File: config.mk
export PLATFORM = asap7
export DESIGN_NAME = ucode_sequencer
export DESIGN_NICKNAME = d
export VERILOG_FILES = /design/src/rtl/ucode_sequencer.sv
export SDC_FILE = /design/constraint.sdc
export NUM_CORES = 1
export LEC_CHECK = 0
export ABC_CLOCK_PERIOD_IN_PS = 390
export CAP_MARGIN = 25
export CORE_ASPECT_RATIO = 1.1
export CORE_UTILIZATION = 60
export CORNER = BC
export CTS_CLUSTER_SIZE = 14
export DETAILED_ROUTE_END_ITERATION = 8
export DONT_BUFFER_PORTS = 1
export PLACE_DENSITY = 0.86
export SLEW_MARGIN = 15
export SYNTH_ARGS = -nofsm -noshare
export SYNTH_HDL_FRONTEND = slang
export SYNTH_SLANG_ARGS = --single-unit
File: constraint.sdc
# times in ps, capacitances in fF
create_clock -name clk -period 390 [get_ports clk]
set_clock_uncertainty 15 [all_clocks]
set_input_delay 58.5 -clock clk [delete_from_list [all_inputs] [get_ports clk]]
set_output_delay 58.5 -clock clk [all_outputs]
set_load 3 [all_outputs]
File: src/rtl/ucode_sequencer.sv
// ucode_sequencer: T-state counter and instruction register for the microcoded CPU.
// Supplies {instr, T-2} to the decode ROM and returns the active microinstruction:
// T0/T1 are hardwired fetch words, T2..T7 come straight from the ROM.
// Optional feature macro: UCODE_EARLY_END_EN (an all-zero ROM word at T>=2 ends the instruction).
module ucode_sequencer #(
   parameter logic [15:0] FETCH0_UINSTR = 16'h4800,
   parameter logic [15:0] FETCH1_UINSTR = 16'h1D00,
   parameter int unsigned II_BIT        = 12
) (
   input  logic        clk,
   input  logic        rst_n,
   input  logic        step,
   input  logic [15:0] bus_in,
   input  logic [15:0] dec_uinstr,
   output logic [15:0] dec_instr,
   output logic [2:0]  dec_T,
   output logic [15:0] uinstr,
   output logic [2:0]  T,
   output logic        instr_done
);

   typedef enum logic [2:0] {
      T0_FETCH_ADDR  = 3'd0,
      T1_FETCH_INSTR = 3'd1,
      T2_EXEC        = 3'd2,
      T3_EXEC        = 3'd3,
      T4_EXEC        = 3'd4,
      T5_EXEC        = 3'd5,
      T6_EXEC        = 3'd6,
      T7_EXEC        = 3'd7
   } tstate_e;

   tstate_e     r_state;
   tstate_e     w_state_nxt;
   logic [15:0] r_instr;
   logic [15:0] w_instr_nxt;
   logic [15:0] w_uinstr;
   logic        w_end_of_instr;
   logic        w_exec;

   // State register and instruction register; reset abandons any instruction in flight.
   always_ff @(posedge clk or negedge rst_n) begin
      if (!rst_n) begin
         r_state <= T0_FETCH_ADDR;
         r_instr <= '0;
      end else begin
         r_state <= w_state_nxt;
         r_instr <= w_instr_nxt;
      end
   end

   // Microinstruction select, end-of-instruction detect and next-state/IR load.
   always_comb begin
      w_uinstr       = dec_uinstr;
      w_state_nxt    = r_state;
      w_instr_nxt    = r_instr;
      w_exec         = (r_state >= T2_EXEC);
      w_end_of_instr = (r_state == T7_EXEC);

      case (r_state)
         T0_FETCH_ADDR:  w_uinstr = FETCH0_UINSTR;
         T1_FETCH_INSTR: w_uinstr = FETCH1_UINSTR;
         default:        w_uinstr = dec_uinstr;
      endcase

`ifdef UCODE_EARLY_END_EN
      // A zero ROM word is still issued on uinstr, but it also terminates the instruction.
      if (w_exec && (dec_uinstr == '0)) begin
         w_end_of_instr = 1'b1;
      end
`endif

      if (step) begin
         if (w_uinstr[II_BIT]) begin
            w_instr_nxt = bus_in;
         end
         if (w_end_of_instr) begin
            w_state_nxt = T0_FETCH_ADDR;
         end else begin
            w_state_nxt = tstate_e'(r_state + 3'd1);
         end
      end
   end

   assign uinstr     = w_uinstr;
   assign T          = r_state;
   assign dec_instr  = r_instr;
   assign dec_T      = w_exec ? (r_state - 3'd2) : '0;
   assign instr_done = step & w_end_of_instr;

endmodule

### Word-level counts from Yosys, hierarchy flattened

Index checks and enable logic that the tools add are counted.

| storage, ports and cells | value |
|---|---|
| register bits | 19 |
| logic and storage cells | 13 |
| input bits | 35 |
| output and inout bits | 39 |

| cells by class | value |
|---|---|
| mux-type cells | 3 |
| $add $sub $neg | 2 |
| equal/unequal tests | 2 |
| $lt $le $gt $ge | 1 |
| bitwise operators | 1 |
| reductions and logical operators | 2 |

Operators by type and width:

| cell | count |
|---|---|
| $pmux 16 s2 | 1 |
| $mux 3 | 2 |
| $add 3x1->3 const B | 1 |
| $eq 3x1->1 const B | 1 |
| $eq 3x3->1 const B | 1 |
| $ge 3x2->1 const B | 1 |
| $logic_not 3->1 | 1 |
| $sub 3x2->3 const B | 1 |
| $reduce_and 2->1 | 1 |
| $and 1x1->1 | 1 |

### Depth between registers and ports, before layout

Gate-level depths: netlist of the first run.

| depth | value |
|---|---|
| depth after elaboration | 3 |
| mapped depth | 7 |
| mapped depth without buffers | 4 |

### Worst setup path before layout of the first run

OpenSTA, ideal clock, no wires.

| timing | value |
|---|---|
| path kind | reg-to-output |
| from | reg r_state[2] (netlist: T[2]) |
| to | out uinstr[12] |
| required time | 316.5 ps |
| arrival | 138.2 ps |
| path slack | 178.3 ps |
| cell stages (with the launch flop) | 5 |
| buffers on the path | 1 |
| path through | DFFASRHQNx1 NAND2x2 AND2x4 BUFx3 OR2x2 |

| between the ends | value |
|---|---|
| word-level cells in the longest chain between the ends | 2 |
| elaborated cells on any way between the ends | 3 |
| classes of those cells | eq/ne: 1; mux: 1; reduce/logical: 1 |

Ends and longest elaborated chain:

| what | line | RTL |
|---|---|---|
| from (decl) | 33 | `tstate_e r_state;` |
| from (signal assigned) | 47 | `r_state <= w_state_nxt;` |
| $eq 3x1->1 or $logic_not 3->1 (tied branches) | 60 | `case (r_state)` |
| $pmux 16 s2 * | 60 |  |
| to (decl) | 17 | `output logic [15:0] uinstr,` |

Every way passes the cells marked *; elsewhere a longest branch is shown, timed or not.

### Worst setup path in the final report of the first run

| timing | value |
|---|---|
| from | reg r_state[1] (netlist: T[1]) |
| to | out uinstr[8] |

Same word-level chain as after synthesis.

==> results.py, run 1 <==
metrics = {
    "run_status": {
        "status": "finished, final reports clean",
    },
    "die": {
        "pin_count": 74,
        "design.core.area_um2": 24.4,
        "floorplan.die_area_um2": 49.8,
        "placement_rows": 19,
        "chipWidth_um": 6.82,
        "fp.dieH_um": 7.30,
        "initial_core_util": 0.629,
    },
    "finish": {
        "area_growth_syn_to_layout_pct": 9.42,
        "num_antenna_cells": 0,
        "num-nets-final": 161,
        "share_of_post_route_cells_with_drive_strength_above_1": 0.408,
        "area.sequential_um2": 7.20,
        "multi_input_comb_area_um2": 6.39,
        "final.fill_count": 128,
        "layout.core_utilization": 0.688,
        "most_common_cell_after_layout_fill_and_taps_aside": "INVx1_ASAP7_75t_R",
        "most-common-layout-cells": "20 x INVx1_ASAP7_75t_R, 19 x DFFASRHQNx1_ASAP7_75t_R, 19 x TIEHIx1_ASAP7_75t_R, 16 x OA211x2_ASAP7_75t_R, 14 x AND2x2_ASAP7_75t_R",
    },
    "critical_path": {
        "reg2reg_slack_ps": 149,
        "timing.critical_path.arrival_ps": 200,
        "setup.worst_path.start": "T[1]$_DFFE_PN0P_",
        "timing.critical_path.to_type": "output pin",
        "worst-endpoint-required_ps": 317,
        "r2r_end": "dec_instr[12]$_DFFE_PN0P_",
        "worstRegToRegCells": 4,
        "reg2reg_from": "T[1]$_DFFE_PN0P_",
        "timing.critical_path.fanout_max": 20,
        "timing_worst_setup_path_type": "reg2out",
        "critical_path.startpoint_type": "flip-flop",
    },
    "drt": {
        "drc_errors_left": 0,
        "drtAntennaViolNets": 0,
        "wl_per_cell_um": 1.84,
        "viasPerCell": 6.16,
        "dr.pass1.iters": 4,
        "first_iter_violations": 26,
        "total_number_of_vias": 1004,
        "routed_wirelength_um": 300,
    },
    "placed_design": {
        "dpl.hpwl_um": 247,
        "gpl.final_weighted_congestion": 0.538,
        "port_buffers": 0,
    },
    "yosys": {
        "yosys_register_bits": 19,
        "post_synth_num_cell_types": 19,
        "syn-cell-area_um2": 15.3,
        "postSynthCellCount": 110,
        "synth_sequential_area_ratio": 0.470,
        "yosys_warnings": 1,
        "syn-mean-instance-area_um2": 0.139,
    },
    "global_route": {
        "number_of_global_route_vias_before_repair": 1015,
        "grt_max_degree": 22,
        "grt_overflow": 0,
        "global_route.usage.total": 0.0739,
        "grt_pass1_wl_um": 455,
    },
    "clock_tree": {
        "numCtsBuffers": 3,
        "cts.htree.levels": 1,
        "cts.clk_slew.worst_paths_ps": 22,
        "numClockSinks": 19,
        "buffer_cell_driving_the_clock_tree_root": "BUFx2_ASAP7_75t_R",
        "ctsLongestPathBuffers": 2,
        "worst_skew_pair.late_latency_ps": 33,
        "tritoncts": "done",
        "post-cts-setup-buffer-count": 0,
    },
    "worst_hold_path": {
        "min_delay_worst_endpoint": "T[0]$_DFFE_PN0P_",
        "hp-start": "step",
        "worst_hold_path.num_cells": 1,
        "hold_path.class": "in2reg",
    },
    "timing": {
        "timing_max_transition_violations_final": 0,
        "tns_ps": 0,
        "relSlewSlack": 0.752,
        "final-hold-violation-count": 0,
        "final_critical_path_time_including_i_o_delays_and_setup_ps": 274,
        "timing_worst_slew_pin_value_ps": 79.2,
        "final_clock_period_utilization_by_the_worst_path": 0.701,
        "setup_violations": 0,
        "grt_setup_unrepaired": "no",
        "fmax_ghz": 3.66,
    },
    "pwr": {
        "power_dens_cells_mw_per_mm2": 23900,
        "peakVddDrop_v": 0.00806,
        "power.leakage_nw": 7.87,
    },
    "run": {
        "max_cap_violations": 0,
    },
}
## stage by stage
stage,cell area [µm²],power (mW),worst slack (ps),instances,hold slack [ps]
after global placement,16.4,0.366,159,158,26.9
final,16.8,0.401,116,163,13.0
after global routing,16.8,0.413,110,163,11.5
after floorplan,16.1,0.368,178,128,26.6
after CTS,16.8,0.403,117,163,13.8
after detailed placement,16.4,0.368,154,158,26.9
## per-layer routing
| layer | vias to the layer above | routed length, µm | global-route usage |
|---|---|---|---|
| M2 | 499 | 83 | 0.134 |
| M6 | 0 | 0 | 0 |
| M5 | 0 | 35 | 0.0435 |
| M3 | 99 | 118 | 0.128 |
| M1 | 368 | - | - |
| M4 | 38 | 62 | 0.0662 |
| M7 | - | 0 | 0 |
## power by group
group / internal [mW] / switching [mW]
combinational: 0.0791 / 0.136
clock: 0.0137 / 0.0212
sequential: 0.128 / 0.0226
total: 0.221 / 0.180
## worst max-delay path: stages (launching register included)
cell and delay [ps]:
DFFASRHQNx1_ASAP7_75t_R 65, NAND2x2_ASAP7_75t_R 36, NOR2x2_ASAP7_75t_R 33, AO21x1_ASAP7_75t_R 29
## worst max-delay path by stage
stage / endpoint / cells after the start
finish: uinstr[8] / 3
global route: uinstr[10] / 3
CTS: uinstr[10] / 3
detailed placement: dec_instr[2]$_DFFE_PN0P_ / 4
global placement: dec_instr[2]$_DFFE_PN0P_ / 4
floorplan: uinstr[12] / 4
## cell type report
class | count | area share
multi-input combinational | 62 | 0.381
inverter | 20 | 0.0522
clock buffer | 4 | 0.0174
tie | 19 | 0.0496
sequential | 19 | 0.430
tap | 38 | 0.0661
timing repair buffer | 1 | 0.00435
## sequential cells by signal, indices dropped and copies added (netlist names)
register   count
T              3
dec_instr     16
## cells by family after synthesis
logic type      synth area share
buf+inv                    0.110
flops                      0.470
compound gates             0.259
xor+xnor                  0.0209
simple gates               0.137
other cells              0.00285
## what timing repair did
action	4_1_cts	5_1_grt
hold endpoints to repair	19	0
hold buffers	1	0
gates resized for setup	0	0
## synth_stat cells
cell	n	area, µm²
INVx1_ASAP7_75t_R	20	0.875
DFFASRHQNx1_ASAP7_75t_R	19	7.20
OA211x2_ASAP7_75t_R	16	1.87
AND2x2_ASAP7_75t_R	14	1.22
AO21x1_ASAP7_75t_R	11	0.962
AO21x2_ASAP7_75t_R	10	1.02
BUFx2_ASAP7_75t_R	4	0.292
BUFx6f_ASAP7_75t_R	3	0.437
AND3x1_ASAP7_75t_R	2	0.175
XNOR2x2_ASAP7_75t_R	2	0.321
AND2x4_ASAP7_75t_R	1	0.146
BUFx3_ASAP7_75t_R	1	0.0875
NAND2x2_ASAP7_75t_R	1	0.146
NOR2x1_ASAP7_75t_R	1	0.0875
NOR2x2_ASAP7_75t_R	1	0.146
OAI21x1_ASAP7_75t_R	1	0.117
OR2x2_ASAP7_75t_R	1	0.0875
OR3x1_ASAP7_75t_R	1	0.0875
TIEHIx1_ASAP7_75t_R	1	0.0437
Note: power is estimated with default switching activity, not from simulation.
==> inputs of run 2 (changes only) <==
--- a/config.mk
+++ b/config.mk
@@ -5,7 +5,7 @@
 export SDC_FILE = /design/constraint.sdc
 export NUM_CORES = 1
 export LEC_CHECK = 0
-export ABC_CLOCK_PERIOD_IN_PS = 390
+export ABC_CLOCK_PERIOD_IN_PS = 280
 export CAP_MARGIN = 25
 export CORE_ASPECT_RATIO = 1.1
 export CORE_UTILIZATION = 60
==> constraint.sdc (replaced) <==
# times in ps, capacitances in fF
create_clock -name clk -period 280 [get_ports clk]
set_clock_uncertainty 15 [all_clocks]
set_input_delay 42 -clock clk [delete_from_list [all_inputs] [get_ports clk]]
set_output_delay 42 -clock clk [all_outputs]
set_load 3 [all_outputs]
==> run 2 against run 1 <==
Net effect:
- die area unchanged
- sequential power is 39% higher
- worst hold slack got worse by 9.1 ps
- highest routed layer unchanged
- utilization increased by 1.3 points
- non-clock buffer count is 2 higher
- global-route usage up 0.54 points
- wire length increased by 4.7%
- clock-buffer cell count stayed put
- flip-flop and latch count unchanged
==> results.py, run 2 (synthesis gave the netlist of run 1 again) <==
metrics = {
    "clock_tree": {
        "numClockSinks": 19,
        "post-cts-setup-buffer-count": 0,
        "ctsLongestPathBuffers": 2,
        "cts.repair.resized": 0,
        "tritoncts": "done",
        "buffer_cell_driving_the_clock_tree_root": "BUFx2_ASAP7_75t_R",
        "worst_skew_pair.late_latency_ps": 34,
        "numCtsBuffers": 3,
        "cts.clk_slew.worst_paths_ps": 25,
        "cts_hold_buffers": 3,
        "cts.htree.levels": 1,
    },
    "worst_hold_path": {
        "hp-start": "step",
        "min_delay_worst_endpoint": "T[1]$_DFFE_PN0P_",
        "hold_path.class": "in2reg",
        "worst_hold_path.num_cells": 2,
    },
    "finish": {
        "final.fill_count": 135,
        "num-nets-final": 163,
        "most_common_cell_after_layout_fill_and_taps_aside": "INVx1_ASAP7_75t_R",
        "share_of_post_route_cells_with_drive_strength_above_1": 0.417,
        "max_ffs_per_register": 16,
        "most-common-layout-cells": "20 x INVx1_ASAP7_75t_R, 19 x DFFASRHQNx1_ASAP7_75t_R, 19 x TIEHIx1_ASAP7_75t_R, 16 x OA211x2_ASAP7_75t_R, 14 x AND2x2_ASAP7_75t_R",
        "num_antenna_cells": 0,
        "layout.core_utilization": 0.700,
        "area_growth_syn_to_layout_pct": 11.4,
    },
    "critical_path": {
        "timing_worst_setup_path_type": "reg2out",
        "reg2reg_slack_ps": 37,
        "worstRegToRegCells": 4,
        "worst-endpoint-required_ps": 223,
        "r2r_end": "dec_instr[10]$_DFFE_PN0P_",
        "timing.critical_path.to_type": "output pin",
        "critical_path.startpoint_type": "flip-flop",
        "reg2reg_from": "T[1]$_DFFE_PN0P_",
        "critPathSlowestCell": "DFFASRHQNx1_ASAP7_75t_R",
        "timing.critical_path.arrival_ps": 202,
        "timing.critical_path.fanout_max": 20,
        "cp_peak_stage_delay_ps": 65,
        "critical_path.cell_chain": "NAND2x2 > NOR2x2 > AO21x1",
    },
    "placed_design": {
        "dpl.hpwl_um": 255,
        "port_buffers": 0,
        "gpl.final_weighted_congestion": 0.525,
        "placement.setup.worst_slack_ps": 43.2,
    },
    "timing": {
        "fin_hold_ws_ps": 3.89,
        "tns_ps": 0,
        "timing_max_transition_violations_final": 0,
        "finalWorstSetupSlack_ps": 21.5,
        "relSlewSlack": 0.749,
        "timing_worst_slew_pin_value_ps": 80.5,
        "grt_setup_unrepaired": "no",
        "final-hold-violation-count": 0,
        "setup_violations": 0,
        "fmax_ghz": 3.87,
        "final_critical_path_time_including_i_o_delays_and_setup_ps": 258,
        "final_clock_period_utilization_by_the_worst_path": 0.923,
    },
    "pwr": {
        "clock_power_share": 0.121,
        "power_dens_cells_mw_per_mm2": 34100,
        "logic_gate_share_of_total_power": 0.519,
        "finalPower_uw": 582,
        "switching_share": 0.437,
        "power.leakage_nw": 8.14,
        "p_int_uw": 327,
        "peakVddDrop_v": 0.0133,
        "total_switching_power_uw": 254,
        "seq_power_share": 0.361,
    },
    "die": {
        "fp.dieH_um": 7.30,
        "pin_count": 74,
        "design.core.area_um2": 24.4,
        "floorplan.die_area_um2": 49.8,
        "placement_rows": 19,
        "chipWidth_um": 6.82,
        "initial_core_util": 0.629,
    },
    "global_route": {
        "grt_pass1_wl_um": 486,
        "global_route.usage.total": 0.0793,
        "grt_overflow": 0,
        "number_of_global_route_vias_before_repair": 999,
        "grt_max_degree": 22,
    },
    "drt": {
        "drc_errors_left": 0,
        "m4_routed_wirelength_um": 64,
        "viasPerCell": 6.30,
        "routed_wirelength_um": 314,
        "dr.pass1.iters": 4,
        "first_iter_violations": 43,
        "drtAntennaViolNets": 0,
        "wirelength_m2_um": 88,
        "wire_length_on_m3_um": 123,
        "wl_per_cell_um": 1.90,
        "total_number_of_vias": 1040,
    },
    "run_status": {
        "status": "finished, final reports clean",
    },
    "run": {
        "max_cap_violations": 0,
    },
}
run 2: changes by cell type in the layout (fill, tap and decap cells not counted), sizes merged:
cell  change
BUF       +2
run 2: layer usage:
metal  global-route usage  part of all wire
M7                      0                 0
M6                      0                 0
M5                 0.0417              0.12
M4                 0.0546              0.20
M3                  0.138              0.39
M2                  0.165              0.28
run 2: area by class of cell:
| cell class | count | area (µm²) | share of cell area |
|---|---|---|---|
| Multi-Input combinational cell | 62 | 6.39 | 0.374 |
| Clock buffer | 4 | 0.452 | 0.0265 |
| Sequential cell | 19 | 7.20 | 0.422 |
| Tap cell | 38 | 1.11 | 0.0649 |
| Inverter | 20 | 0.875 | 0.0512 |
| Timing Repair Buffer | 3 | 0.219 | 0.0128 |
| Tie cell | 19 | 0.831 | 0.0487 |
run 2: stage by stage:
| stage | cells | instance area (µm²) |
|---|---|---|
| CTS | 165 | 17.1 |
| finish | 165 | 17.1 |
| global route | 165 | 17.1 |
| detailed placement | 158 | 16.4 |
| global placement | 158 | 16.4 |
| floorplan | 128 | 16.1 |
run 2: how the worst max path moves through the flow:
stage	start	endpoint
floorplan	T[2]$_DFFE_PN0P_	uinstr[12]
CTS	T[1]$_DFFE_PN0P_	uinstr[8]
detailed placement	T[1]$_DFFE_PN0P_	dec_instr[2]$_DFFE_PN0P_
finish	T[1]$_DFFE_PN0P_	uinstr[8]
global placement	T[1]$_DFFE_PN0P_	dec_instr[2]$_DFFE_PN0P_
global route	T[1]$_DFFE_PN0P_	uinstr[8]
run 2: power by group through the flow:
stage	Clock, mW	Combinational, mW	Sequential (mW)
2_1_floorplan	0	0.307	0.206
3_3_place_gp	0	0.297	0.213
3_5_place_dp	0	0.300	0.214
4_1_cts	0.0709	0.304	0.210
5_1_grt	0.0734	0.313	0.212
6_report	0.0703	0.302	0.210
run 2: worst max-delay path, delay by kind of cell, from the launching register on:
kind             cells  cell delay, ps
AND/OR/NAND/NOR      2              70
flip-flops           1              65
AO/OA/AOI/OAI        1              29
==> inputs of run 3 (changes only) <==
--- a/config.mk
+++ b/config.mk
@@ -7,7 +7,6 @@
 export LEC_CHECK = 0
 export ABC_CLOCK_PERIOD_IN_PS = 280
 export CAP_MARGIN = 25
-export CORE_ASPECT_RATIO = 1.1
 export CORE_UTILIZATION = 60
 export CORNER = BC
 export CTS_CLUSTER_SIZE = 14
==> run 3 against run 2 <==
Net effect:
- register-to-register slack improved by 16 ps
- utilization shrank 0.62 points
- clock-buffer cell count unchanged
- final area down 0.77%
- combinational power barely moved
- via count fell by 2.7%
- power down 3.5%
- worst hold slack better by 3.1 ps
- setup slack got worse by 8.3 ps
- non-clock buffer count rose by 1
- critical endpoint unchanged
- largest power group unchanged
- highest routed layer unchanged
==> results.py, run 3 (synthesis gave the netlist of run 1 again) <==
metrics = {
    "timing": {
        "relSlewSlack": 0.758,
        "fmax_ghz": 3.75,
        "timing_worst_slew_pin_value_ps": 77.4,
        "fin_hold_ws_ps": 6.97,
        "final-hold-violation-count": 0,
        "tns_ps": 0,
        "final_critical_path_time_including_i_o_delays_and_setup_ps": 267,
        "timing_max_transition_violations_final": 0,
        "grt_setup_unrepaired": "no",
        "final_clock_period_utilization_by_the_worst_path": 0.953,
        "setup_violations": 0,
    },
    "global_route": {
        "grt_pass1_wl_um": 462,
        "number_of_global_route_vias_before_repair": 990,
        "grt_max_degree": 22,
        "global_route.usage.total": 0.0738,
        "grt_overflow": 0,
    },
    "finish": {
        "share_of_post_route_cells_with_drive_strength_above_1": 0.422,
        "fin_cells": 164,
        "final.fill_count": 138,
        "area_growth_syn_to_layout_pct": 10.6,
        "num-nets-final": 164,
        "most-common-layout-cells": "20 x INVx1_ASAP7_75t_R, 19 x DFFASRHQNx1_ASAP7_75t_R, 19 x TIEHIx1_ASAP7_75t_R, 16 x OA211x2_ASAP7_75t_R, 14 x AND2x2_ASAP7_75t_R",
        "most_common_cell_after_layout_fill_and_taps_aside": "INVx1_ASAP7_75t_R",
        "max_ffs_per_register": 16,
        "num_antenna_cells": 0,
        "fin_area_um2": 16.9,
    },
    "die": {
        "chipWidth_um": 7.05,
        "fp.dieH_um": 7.05,
        "placement_rows": 18,
        "initial_core_util": 0.628,
        "floorplan.die_area_um2": 49.7,
        "design.core.area_um2": 24.4,
        "pin_count": 74,
    },
    "critical_path": {
        "critical_path.startpoint_type": "flip-flop",
        "critPathSlowestCell": "DFFASRHQNx1_ASAP7_75t_R",
        "cp_peak_stage_delay_ps": 64,
        "worst-endpoint-required_ps": 223,
        "critical_path.cell_chain": "NAND2x2 > NOR2x2 > BUFx3 > AO21x1",
        "timing.critical_path.fanout_max": 17,
        "timing.critical_path.arrival_ps": 210,
        "timing.critical_path.to_type": "output pin",
        "timing_worst_setup_path_type": "reg2out",
        "reg2reg_slack_ps": 53,
    },
    "drt": {
        "dr.pass1.iters": 2,
        "routed_wirelength_um": 299,
        "wl_per_cell_um": 1.82,
        "total_number_of_vias": 1012,
        "viasPerCell": 6.17,
        "first_iter_violations": 44,
        "drc_errors_left": 0,
        "drtAntennaViolNets": 0,
    },
    "clock_tree": {
        "buffer_cell_driving_the_clock_tree_root": "BUFx2_ASAP7_75t_R",
        "numCtsBuffers": 3,
        "post-cts-setup-buffer-count": 0,
        "cts.repair.resized": 0,
        "tritoncts": "done",
        "cts.htree.levels": 1,
        "cts.clk_slew.worst_paths_ps": 22,
        "numClockSinks": 19,
        "ctsLongestPathBuffers": 2,
        "worst_skew_pair.late_latency_ps": 32,
    },
    "pwr": {
        "power.leakage_nw": 8.04,
        "power_dens_cells_mw_per_mm2": 33100,
        "peakVddDrop_v": 0.0141,
    },
    "run_status": {
        "status": "finished, final reports clean",
    },
    "placed_design": {
        "port_buffers": 0,
        "placed_area_um2": 16.4,
        "gpl.final_weighted_congestion": 0.544,
        "place_inst": 157,
        "dpl.hpwl_um": 246,
    },
    "worst_hold_path": {
        "hold_path.class": "in2reg",
    },
    "run": {
        "max_cap_violations": 0,
    },
}
run 3: cell count changes in the layout (fill, tap and decap cells not counted), sizes merged:
cell	previous run	this run
BUF	7	8
run 3: layout make-up:
cell class	instances	area (µm²)	area share
clock buffers	4	0.292	0.0172
inverters	20	0.875	0.0516
well taps	36	1.05	0.0620
flip-flops and latches	19	7.20	0.425
tie cells	19	0.831	0.0491
multi-input cells	62	6.39	0.377
repair buffers	4	0.306	0.0181
run 3: path summary, 6_finish.rpt:
check,end,cells past startpoint,startpoint
worst max-delay path,uinstr[8],4,T[1]$_DFFE_PN0P_
worst min-delay path,T[1]$_DFFE_PN0P_,2,step
worst max register to register,dec_instr[3]$_DFFE_PN0P_,4,T[1]$_DFFE_PN0P_
worst min register to register,dec_instr[8]$_DFFE_PN0P_,2,dec_instr[8]$_DFFE_PN0P_
max in group asynchronous,T[0]$_DFFE_PN0P_,2,rst_n
min in group asynchronous,dec_instr[6]$_DFFE_PN0P_,2,rst_n
run 3: layer usage:
layer,wire length (µm),vias to the layer above,global-route usage
M7,0,-,0
M6,0,0,0
M5,42,0,0.0597
M4,47,41,0.0518
M3,115,101,0.119
M2,94,496,0.143
M1,-,374,-
run 3: through the flow:
stage / total power, mW / setup slack [ps] / utilization
after global routing: 0.581 / 4.13 / 0.694
after detailed placement: 0.516 / 52.6 / 0.673
after floorplan: 0.513 / 84.8 / -
after CTS: 0.565 / 12.7 / 0.694
final: 0.562 / 13.2 / 0.694
after global placement: 0.511 / 56.8 / 0.673
run 3: worst max-delay path: cells and delay by family, from the launching register on:
kind,cells,cell delay (ps)
flip-flops,1,64
buffers and inverters,1,25
AO/OA/AOI/OAI,1,24
AND/OR/NAND/NOR,2,62
run 3: what timing repair did:
action	4_1_cts	5_1_grt
setup endpoints to repair	0	0
endpoints found under the hold margin	20	0
hold buffers	3	0
run 3: where the power goes:
part           internal [mW]  switching (mW)  leakage, nW
registers              0.178          0.0322         2.19
clock network         0.0191          0.0291        0.174
logic                  0.113           0.190         5.68
total                  0.310           0.251         8.04
